`src/rtl/alu_pkg.sv`:
```
// Shared opcode encodings and helpers for the accumulator stage.
package alu_pkg;

  localparam logic [1:0] OP_ADD  = 2'b00;
  localparam logic [1:0] OP_SUB  = 2'b01;
  localparam logic [1:0] OP_XOR  = 2'b10;
  localparam logic [1:0] OP_XNOR = 2'b11;

  typedef enum logic {
    ST_EMPTY = 1'b0,
    ST_FULL  = 1'b1
  } stage_state_e;

  // Add and sub use the carry chain; xor/xnor do not.
  function automatic logic op_is_arith(input logic [1:0] op);
    return (op == OP_ADD) || (op == OP_SUB);
  endfunction

endpackage

```
`src/rtl/four_bit_alu.sv`:
```
// Combinational 4-bit ALU slice.
// M inverts B; Cen enables the carry chain (arithmetic) with M as carry-in.
// With Cen=0 the slice produces A^B (M=0) or A xnor B (M=1) and Cout=0.
module four_bit_alu (
  input  logic [3:0] A,
  input  logic [3:0] B,
  input  logic       M,
  input  logic       Cen,
  output logic [3:0] S,
  output logic       Cout
);

  logic [3:0] bx;

  // Operand conditioning and sum / logic result.
  always_comb begin
    bx   = M ? ~B : B;
    S    = A ^ bx;
    Cout = 1'b0;
    if (Cen) begin
      {Cout, S} = {1'b0, A} + {1'b0, bx} + {4'b0000, M};
    end
  end

endmodule

```
`src/rtl/alu_acc_stage.sv`:
```
// Accumulator stage around one four_bit_alu slice, with a one-deep result
// register presented over a valid/ready handshake.
module alu_acc_stage
  import alu_pkg::*;
#(
  parameter logic [3:0] ACC_INIT = 4'h0,
  parameter int         SEQ_W    = 4
) (
  input  logic             clk,
  input  logic             rst_n,
  input  logic             cmd_valid,
  output logic             cmd_ready,
  input  logic             cmd_load,
  input  logic [1:0]       cmd_op,
  input  logic [3:0]       cmd_operand,
  output logic             res_valid,
  input  logic             res_ready,
  output logic [3:0]       res_acc,
  output logic             res_c,
  output logic             res_z,
  output logic             res_v,
  output logic [SEQ_W-1:0] res_seq
);

  stage_state_e     state_q, state_d;
  logic [3:0]       acc_q, acc_d;
  logic             c_q, c_d;
  logic             z_q, z_d;
  logic             v_q, v_d;
  logic [SEQ_W-1:0] seq_q, seq_d;

  logic [3:0]       alu_s;
  logic             alu_cout;
  logic             accept;
  logic             arith;

  four_bit_alu u_alu (
    .A    (acc_q),
    .B    (cmd_operand),
    .M    (cmd_op[0]),
    .Cen  (~cmd_op[1]),
    .S    (alu_s),
    .Cout (alu_cout)
  );

  assign res_valid = (state_q == ST_FULL);
  assign cmd_ready = rst_n & (~res_valid | res_ready);
  assign accept    = cmd_valid & cmd_ready;
  assign arith     = op_is_arith(cmd_op) & ~cmd_load;

  // Handshake FSM: a result is held until consumed, or replaced by a new accept.
  always_comb begin
    state_d = state_q;
    case (state_q)
      ST_EMPTY: if (accept) state_d = ST_FULL;
      ST_FULL:  if (res_ready && !accept) state_d = ST_EMPTY;
      default:  state_d = ST_EMPTY;
    endcase
  end

  // Next accumulator, flags and sequence number for the command being offered.
  always_comb begin
    acc_d = cmd_load ? cmd_operand : alu_s;
    z_d   = (acc_d == 4'h0);
    c_d   = arith & alu_cout;
    v_d   = 1'b0;
    if (arith) begin
      if (cmd_op == OP_SUB) v_d = (acc_q[3] != cmd_operand[3]) & (alu_s[3] != acc_q[3]);
      else                  v_d = (acc_q[3] == cmd_operand[3]) & (alu_s[3] != acc_q[3]);
    end
    seq_d = seq_q + SEQ_W'(1);
  end

  // State and result registers; results update only on an accepting edge.
  always_ff @(posedge clk) begin
    if (!rst_n) begin
      state_q <= ST_EMPTY;
      acc_q   <= ACC_INIT;
      c_q     <= 1'b0;
      z_q     <= 1'b0;
      v_q     <= 1'b0;
      seq_q   <= '0;
    end else begin
      state_q <= state_d;
      if (accept) begin
        acc_q <= acc_d;
        c_q   <= c_d;
        z_q   <= z_d;
        v_q   <= v_d;
        seq_q <= seq_d;
      end
    end
  end

  assign res_acc = acc_q;
  assign res_c   = c_q;
  assign res_z   = z_q;
  assign res_v   = v_q;
  assign res_seq = seq_q;

endmodule

```
`config.mk`:
```
export PLATFORM = asap7
export DESIGN_NAME = alu_acc_stage
export DESIGN_NICKNAME = d
export VERILOG_FILES = /design/src/rtl/alu_pkg.sv /design/src/rtl/four_bit_alu.sv /design/src/rtl/alu_acc_stage.sv
export SDC_FILE = /design/constraint.sdc
export NUM_CORES = 1
export LEC_CHECK = 0
export BUFFER_PORTS_ARGS = -buffer_cell BUFx2_ASAP7_75t_R
export CORE_MARGIN = 1
export CORE_UTILIZATION = 30
export CORNER = TC
export DETAILED_ROUTE_END_ITERATION = 7
export GPL_TIMING_DRIVEN = 1
export MAX_ROUTING_LAYER = M5
export PLACE_DENSITY = 0.58
export SKIP_CTS_REPAIR_TIMING = 1
export SYNTH_ARGS = -nofsm -noshare
export SYNTH_HDL_FRONTEND = slang
export SYNTH_SLANG_ARGS = --single-unit
export TNS_END_PERCENT = 5
```
`constraint.sdc`:
```
# times in ps, capacitances in fF
create_clock -name clk -period 380 [get_ports clk]
set_clock_uncertainty 5 [all_clocks]
set_input_delay 57 -clock clk [delete_from_list [all_inputs] [get_ports clk]]
set_output_delay 57 -clock clk [all_outputs]
set_load 10 [all_outputs]
```
==> results of run 1 <==
power by group:
| group | total, uW | switching (uW) | leakage, uW | internal [uW] |
|---|---|---|---|---|
| Combinational | 40.4 | 23.7 | 0.00902 | 16.7 |
| Sequential | 43.1 | 2.75 | 0.00267 | 40.4 |
| Clock | 19.3 | 11.2 | 0.000205 | 8.15 |
critical path, cell delays in order (launching register included):
cell	delay (ps)
DFFHQNx1	73
AO21x1	30
AND3x1	16
AO221x2	41
MAJx2	40
AO21x1	25
AO221x1	33
AO33x2	41
Yosys cell counts (all sizes together) (2+ instances only):
cell | number | share of area (%)
AND2 | 3 | 2.2
AND3 | 5 | 3.6
AO21 | 8 | 5.8
AO221 | 2 | 2.5
BUF | 4 | 3.0
DFFHQN | 12 | 29
INV | 18 | 6.8
MAJ | 3 | 3.4
NAND2 | 5 | 3.6
NOR2 | 5 | 3.6
NOR3 | 2 | 2.7
OAI21 | 8 | 7.7
OR2 | 3 | 2.2
OR3 | 7 | 5.1
XNOR2 | 9 | 12
placed cells by master (no fill, tap or decap), drive strengths merged, types with 2 or more instances in the layout:
cell and count:
NOR2 5, NOR3 2, DFFHQN 12, OR2 3, OR3 7, INV 18, XNOR2 9, BUF 26
AND3 5, MAJ 3, AND2 3, AO21 8, OAI21 8, NAND2 5, AO221 2
per-stage QoR:
| step | cells | util [%] | total power, uW | cell area (sq um) |
|---|---|---|---|---|
| after floorplan | 100 | - | 79.01 | 12.04 |
| after global placement | 165 | 37.78 | 84.97 | 14.70 |
| after detailed placement | 165 | 37.78 | 85.28 | 14.70 |
| after CTS | 168 | 38.34 | 103.7 | 14.92 |
| after global routing | 168 | 38.34 | 106.3 | 14.92 |
| final | 168 | 38.34 | 102.9 | 14.92 |
sequential cells by signal (all words and copies together), names as in the netlist:
register   flops
res_c          1
res_seq        4
res_acc        4
res_z          1
res_v          1
res_valid      1
area by class of cell:
type	instances	area, sq um	share of cell area [%]
clock buffers	3	0.2187	1.466
well taps	46	1.341	8.993
repair buffers	23	1.677	11.24
flip-flops and latches	12	3.499	23.46
inverters	18	0.8165	5.474
multi-input cells	66	7.363	49.36
cells by family after synthesis:
family                   count (synthesis)
AO/OA/AOI/OAI                           23
flip-flops                              12
adder cells (fa/ha/maj)                  3
buffers and inverters                   22
XOR/XNOR                                10
AND/OR/NAND/NOR                         30
metal layers:
metal,GRT usage [%],up-vias,routed length [um]
M1,-,371,-
M2,8.320,452,84
M3,7.642,40,96
M4,1.754,15,12
M5,1.715,0,14
M6,-,0,0
M7,-,-,0
final timing paths:
kind              depth (start not counted)  slack, ps        end
setup / recovery                          7         72      res_z
hold / removal                            2         37  res_valid
setup reg to reg                          7         72      res_z
hold reg to reg                           1         47      res_v
==> results_dict.tcl, run 1 <==
set metrics [dict create \
    status "finished, final reports clean" \
    min_from "cmd_valid" \
    grt_setup_unrepaired "no" \
    cellLeakagePower_uw 0.01189 \
    cts_root_buffer "BUFx2" \
    setup.worst_path.start "res_acc[1]" \
    post-dp-hpwl_um 175.8 \
    tightest_slew_ps 58.27 \
    die_y_um 8.335 \
    fmax_mhz 3247 \
    routedWlPerCell_um 1.238 \
    ys_seq_elements 12 \
    cts_tree "built" \
    maxSlewViolCount 0 \
    pre_cts_ws_ps 65.34 \
    synth_cell_types 25 \
    ys.flop_type "DFFHQNx1" \
    whs_ps 37.05 \
    synth_xor_area_share_pct 13.32 \
    grt_usage_pct 5.173 \
    wirelength_um 208 \
    grt_pass1_wl_um 348 \
    worstSetupPathType "reg2reg" \
    r2r-start "res_acc[1]" \
    cp.required_ps 411 \
    clockBufferDepth 2 \
    area_growth_pct 23.85 \
    slew_headroom_pct 81.79 \
    portBuffers 23 \
    worst_slack_ps 72.06 \
    fill_cells 202 \
    firstDrtPassIters 4 \
    cp.arrival_ps 339 \
    n_antenna_cell 0 \
    nets 135 \
    syn_avg_cell_area_sq_um 0.1204 \
    core_sq_um 38.90 \
    drc 0 \
    synth-compound-area-share_pct 21.43 \
    initial_utilization_pct 30.96 \
    power_density_nw_per_um2 6896 \
    synth-simple-area-share_pct 23.00 \
    final_antenna_net_count 0 \
    clock_latency_ps 40 \
    fin_tns_setup_ps 0 \
    vdd_drop_max_mv 1.775 \
    globalplace.congestion 0.5044 \
    grt_pass1_vias 865 \
    viasPerCell 5.226 \
    async_reset_ff_share_pct 0 \
    synth_comb_area_leader "simple AND/OR/NAND/NOR gates" \
    grt_overflow 0 \
    fin_crit_sh_pct 81.04 \
    num_vias 878 \
    rows 23 \
    ctsHtreeMaxLevel 1 \
    post-route-min-period_ps 307.9 \
    cp_max_fo 6 \
    cap_violations 0 \
    grt_max_degree 11 \
    synth_fa_ha_area_share_pct 3.390 \
    start_kind "flip-flop" \
    clock_sinks 12 \
    drive_above_1_share_pct 40.16 \
    ys_seq_area_share_pct 29.06 \
    cts_made_buffers 3 \
    hold_viol_final 0 \
    syn_inst 100 \
    io_pins 24 \
    synth_nets 111 \
    syn_area_sq_um 12.04 \
    yosys_warnings 1 \
    finalSetupViolations 0 \
    die-area_sq_um 69.47 \
    endpoint_kind "flip-flop" \
    drtIter0Drc 21 \
    die_width_um 8.335 \
    cts.clk_slew.worst_paths_ps 20 \
    hold_path_class "in2reg" \
]
Note: power is estimated with default switching activity, not from simulation.
==> run 2, diff against run 1 <==
--- a/config.mk
+++ b/config.mk
@@ -5,6 +5,7 @@
 export SDC_FILE = /design/constraint.sdc
 export NUM_CORES = 1
 export LEC_CHECK = 0
+export ABC_AREA = 1
 export BUFFER_PORTS_ARGS = -buffer_cell BUFx2_ASAP7_75t_R
 export CORE_MARGIN = 1
 export CORE_UTILIZATION = 30
@@ -12,7 +13,7 @@
 export DETAILED_ROUTE_END_ITERATION = 7
 export GPL_TIMING_DRIVEN = 1
 export MAX_ROUTING_LAYER = M5
-export PLACE_DENSITY = 0.58
+export PLACE_DENSITY = 0.57
 export SKIP_CTS_REPAIR_TIMING = 1
 export SYNTH_ARGS = -nofsm -noshare
 export SYNTH_HDL_FRONTEND = slang
==> constraint.sdc (replaced) <==
# times in ps, capacitances in fF
create_clock -name clk -period 293 [get_ports clk]
set_clock_uncertainty 5 [all_clocks]
set_input_delay 43.95 -clock clk [delete_from_list [all_inputs] [get_ports clk]]
set_output_delay 43.95 -clock clk [all_outputs]
set_load 10 [all_outputs]
==> results_dict.tcl, run 2 <==
set metrics [dict create \
    status "finished, final reports clean" \
    die_y_um 8.819 \
    grt_max_degree 11 \
    worstRegToRegCells 9 \
    p_sw_share_pct 38.94 \
    viasPerCell 5.045 \
    io_pins 24 \
    drtIter0Drc 2 \
    dpl.cell_count 195 \
    die_width_um 8.819 \
    drc 0 \
    r2r_end "res_z" \
    power_density_nw_per_um2 8240 \
    cp-endpoint "res_z" \
    start_kind "flip-flop" \
    min_from "cmd_valid" \
    max_stage_delay_ps 68 \
    yosys-top-cells-count "INVx1 (24), NAND2x1 (18), DFFHQNx1 (12)" \
    async_reset_ff_share_pct 0 \
    vdd_drop_max_mv 1.387 \
    slew_headroom_pct 78.73 \
    grt_usage_pct 5.746 \
    finalSetupViolations 0 \
    layout_common_cells "BUFx2 (26), INVx1 (24), NAND2x1 (18)" \
    cap_violations 0 \
    hold_path_class "in2reg" \
    fmax_mhz 4113 \
    slowest_stage "DFFHQNx1" \
    grt_setup_unrepaired "no" \
    nets 163 \
    crit_chain "NAND2x1, OAI21x1, INVx1, AOI21x1, AOI21x1, NAND2x1, NAND2x1, AOI21x1, OAI21x1" \
    clock_latency_ps 41 \
    syn_area_sq_um 13.95 \
    cellLeakagePower_uw 0.01325 \
    cts_tree "built" \
    worstSetupPathType "reg2reg" \
    ys_seq_area_share_pct 25.08 \
    wl_m2_um 117 \
    post-dp-hpwl_um 212.7 \
    firstDrtPassIters 2 \
    grt_overflow 0 \
    wirelength_um 252 \
    whs_ps 24.06 \
    pwr-share-comb_pct 38.3 \
    final_common_cell "BUFx2" \
    cp.arrival_ps 267 \
    ys.flop_type "DFFHQNx1" \
    hold_viol_final 0 \
    seq_power_share_pct 38.1 \
    portBuffers 23 \
    synth_area_leaders "DFFHQNx1 (25%), NAND2x1 (11%), OAI21x1 (8.4%), AOI21x1 (7.5%), INVx1 (7.5%)" \
    grt_pass1_wl_um 440 \
    power.internal_uw 85.89 \
    final_cells 199 \
    rows 24 \
    core_sq_um 43.74 \
    synth_nets 137 \
    maxSlewViolCount 0 \
    fin_crit_sh_pct 82.97 \
    ys_seq_elements 12 \
    synth_top_area_share_pct 25.08 \
    drive_above_1_share_pct 32.45 \
    cts_made_buffers 3 \
    yosys_warnings 1 \
    globalplace.congestion 0.5763 \
    cts_root_buffer "BUFx2" \
    tightest_slew_ps 68.08 \
    endpoint_kind "flip-flop" \
    synth_cell_types 22 \
    total_power_uw 140.7 \
    final_antenna_net_count 0 \
    dr_wl_m3_um 108 \
    post-route-min-period_ps 243.1 \
    synth_top_cell_by_area "DFFHQNx1" \
    grt_pass1_vias 1036 \
    syn_avg_cell_area_sq_um 0.1107 \
    fin_tns_setup_ps 0 \
    synth.most_common_cell "INVx1" \
    path_delay_family "compound AO/OA/AOI/OAI gates" \
    fill_cells 235 \
    routedWlPerCell_um 1.266 \
    setup.worst_path.start "res_acc[0]" \
    clockPowerShare_pct 23.7 \
    rrSetupSlack_ps 50 \
    cp_max_fo 4 \
    num_vias 1004 \
    die-area_sq_um 77.77 \
    clock_sinks 12 \
    postLayoutCoreUtil_pct 39.03 \
    wl_m4_um 16 \
    syn_inst 126 \
    clockBufferDepth 2 \
    worst-path-buf-inv 1 \
    ctsHtreeMaxLevel 1 \
    n_antenna_cell 0 \
    r2r-start "res_acc[0]" \
    cp.required_ps 317 \
    cts.clk_slew.worst_paths_ps 24 \
    area_growth_pct 22.36 \
    path_depth 9 \
    initial_utilization_pct 31.90 \
    p_sw_uw 54.78 \
]
[run 2: cell count changes after synthesis, sizes merged, moves of 2 or more]
cell   change
NOR3       -2
AO221      -2
XNOR2      -9
NAND2     +16
MAJ        -3
NOR2      +10
AND2       +3
INV        +9
OAI21      +2
OR3        -4
BUF        -2
XOR2       +3
AO21       -2
AOI21      +8
[run 2: per-stage QoR]
| step | cell area, sq um | setup slack (ps) |
|---|---|---|
| after detailed placement | 16.74 | 32.22 |
| final | 17.07 | 49.90 |
| after global placement | 16.74 | 35.47 |
| after CTS | 17.07 | 49.08 |
| after global routing | 17.07 | 39.28 |
| after floorplan | 13.95 | 27.03 |
[run 2: cells by family (layout without fill, tap and decap cells)]
group / Yosys count / count (layout) / synth area share (%)
compound gates: 27 / 27 / 21.42
simple gates: 54 / 54 / 37.51
buf+inv: 29 / 54 / 11.08
xor+xnor: 4 / 4 / 4.911
flops: 12 / 12 / 25.08
[run 2: worst min path at each step]
stage                 to  cells after the start
2_1_floorplan      res_c                      1
3_3_place_gp       res_c                      1
3_5_place_dp       res_c                      1
4_1_cts        res_valid                      2
5_1_grt        res_valid                      2
6_report       res_valid                      2
[run 2: power groups by stage]
stage	Clock [uW]	Sequential (uW)	Combinational (uW)
after floorplan	0	55.3	45.4
after global placement	0	55.5	53.8
after detailed placement	0	55.5	54.1
after CTS	34.0	53.5	54.3
after global routing	35.7	53.7	56.6
final	33.3	53.5	53.8
[run 2: final cells by class]
class	count	area (sq um)	area share, %
Inverter	27	1.254	7.344
Tap cell	48	1.400	8.198
Clock buffer	4	0.3353	1.964
Sequential cell	12	3.499	20.50
Multi-Input combinational cell	85	8.908	52.18
Timing Repair Buffer	23	1.677	9.821
[run 2: worst register-to-register path, stage delays in order, from the launching register on]
cell and delay (ps):
DFFHQNx1 68, NAND2x1 25, OAI21x1 22, INVx1 16
AOI21x1 12, AOI21x1 15, NAND2x1 21, NAND2x1 19
AOI21x1 16, OAI21x1 14
[run 2: routing by layer]
metal | up-vias | track usage, % | share of wire (%)
M7 | - | - | 0
M6 | 0 | - | 0
M5 | 0 | 1.837 | 4.0
M4 | 12 | 1.064 | 6.3
M3 | 40 | 7.951 | 43
M2 | 520 | 10.71 | 46
M1 | 432 | - | -
==> run 3, diff against run 2 <==
--- a/config.mk
+++ b/config.mk
@@ -13,7 +13,7 @@
 export DETAILED_ROUTE_END_ITERATION = 7
 export GPL_TIMING_DRIVEN = 1
 export MAX_ROUTING_LAYER = M5
-export PLACE_DENSITY = 0.57
+export PLACE_DENSITY = 0.59
 export SKIP_CTS_REPAIR_TIMING = 1
 export SYNTH_ARGS = -nofsm -noshare
 export SYNTH_HDL_FRONTEND = slang
==> constraint.sdc (replaced) <==
# times in ps, capacitances in fF
create_clock -name clk -period 205 [get_ports clk]
set_clock_uncertainty 5 [all_clocks]
set_input_delay 30.75 -clock clk [delete_from_list [all_inputs] [get_ports clk]]
set_output_delay 30.75 -clock clk [all_outputs]
set_load 10 [all_outputs]
==> results_dict.tcl, run 3 (synthesized netlist as in run 2, its figures left out) <==
set metrics [dict create \
    status "finished, violations left" \
    violations "setup timing" \
    cts_made_buffers 3 \
    viasPerCell 4.871 \
    fin_crit_sh_pct 113.5 \
    globalplace.congestion 0.5692 \
    firstDrtPassIters 2 \
    cp.required_ps 228 \
    finalSetupViolations 9 \
    area_growth_pct 35.53 \
    max_stage_delay_ps 63 \
    io_pins 24 \
    cts_root_buffer "BUFx2" \
    maxSlewViolCount 0 \
    slowest_stage "DFFHQNx1" \
    cellLeakagePower_uw 0.01604 \
    dpl-instance-area_sq_um 18.31 \
    worstSetupPathType "reg2reg" \
    die-area_sq_um 77.77 \
    fmax_mhz 4299 \
    final_common_cell "INVx1" \
    rows 24 \
    clock_sinks 12 \
    clockBufferDepth 2 \
    fin_area_sq_um 18.91 \
    num_vias 1057 \
    grt_pass1_vias 1123 \
    fill_cells 239 \
    grt_pass1_wl_um 444 \
    portBuffers 23 \
    cts.clk_slew.worst_paths_ps 24 \
    drc 0 \
    path_delay_family "simple AND/OR/NAND/NOR gates" \
    tightest_slew_ps 51.91 \
    clock_latency_ps 41 \
    layout_common_cells "INVx1 (24), BUFx3 (23), BUFx2 (20)" \
    grt_overflow 0 \
    start_kind "flip-flop" \
    cts_tree "built" \
    routedWlPerCell_um 1.180 \
    worst_slack_ps -27.60 \
    nets 181 \
    hold_path_class "in2reg" \
    post-route-min-period_ps 232.6 \
    die_y_um 8.819 \
    slew_headroom_pct 83.78 \
    drtIter0Drc 7 \
    drive_above_1_share_pct 40.83 \
    cap_violations 0 \
    die_width_um 8.819 \
    wirelength_um 256 \
    core_sq_um 43.74 \
    endpoint_kind "flip-flop" \
    cp_max_fo 3 \
    initial_utilization_pct 31.90 \
    crit_chain "BUFx3, OR3x1, NAND3x1, OR2x2, NAND2x2, AOI21x1, NAND2x1, OAI21x1" \
    grt_setup_unrepaired "yes" \
    final_antenna_net_count 0 \
    grt_max_degree 9 \
    cp.arrival_ps 256 \
    n_antenna_cell 0 \
    hold_viol_final 0 \
    vdd_drop_max_mv 1.953 \
    power_density_nw_per_um2 11310 \
    grt_usage_pct 5.700 \
    worst-path-buf-inv 1 \
    postLayoutCoreUtil_pct 43.23 \
    ctsHtreeMaxLevel 1 \
    post-dp-hpwl_um 226.5 \
]
run 3: cell types whose count changed in the layout (fill, tap and decap cells not counted), sizes merged:
cell,delta
BUF,+18
run 3: worst paths after layout:
| path | startpoint | endpoint | slack (ps) | depth (start not counted) |
|---|---|---|---|---|
| hold reg to reg | res_c | res_c | 46 | 1 |
| setup reg to reg | res_acc[0] | res_z | -28 | 8 |
| setup / recovery | res_acc[0] | res_z | -28 | 8 |
| hold / removal | cmd_valid | res_valid | 11 | 2 |
run 3: metal layers:
layer	wire [um]	global-route usage [%]	part of all wire, %
M7	0	-	0
M6	0	-	0
M5	9	1.559	3.5
M4	14	1.277	5.5
M3	123	8.893	48
M2	109	9.494	43
run 3: cell type report:
| cell class | count | area [sq um] | area share, % |
|---|---|---|---|
| repair buffers | 41 | 3.397 | 17.96 |
| well taps | 48 | 1.400 | 7.402 |
| multi-input cells | 85 | 9.025 | 47.73 |
| inverters | 27 | 1.254 | 6.631 |
| flip-flops and latches | 12 | 3.499 | 18.50 |
| clock buffers | 4 | 0.3353 | 1.773 |
run 3: per-stage QoR:
stage	hold WS, ps	setup slack [ps]	cells	setup TNS, ps	total power [uW]
detailed placement	46.50	-36.72	213	-246.4	167.4
floorplan	36.41	-60.97	126	-512.3	143.9
global route	9.232	-37.30	217	-248.9	220.9
finish	10.92	-27.60	217	-168.0	213.9
CTS	10.29	-29.79	217	-203.1	212.6
global placement	46.35	-32.23	213	-224.5	166.8
run 3: where the power goes:
part,total (uW),internal (uW),switching [uW]
sequential,75.9,73.1,2.80
clock,47.3,23.9,23.4
combinational,90.7,36.0,54.7
run 3: worst register-to-register path: stages (launching register included):
cell      delay (ps)
DFFHQNx1          63
BUFx3             26
OR3x1             32
NAND3x1           18
OR2x2             27
NAND2x2           10
AOI21x1           14
NAND2x1           11
OAI21x1           13
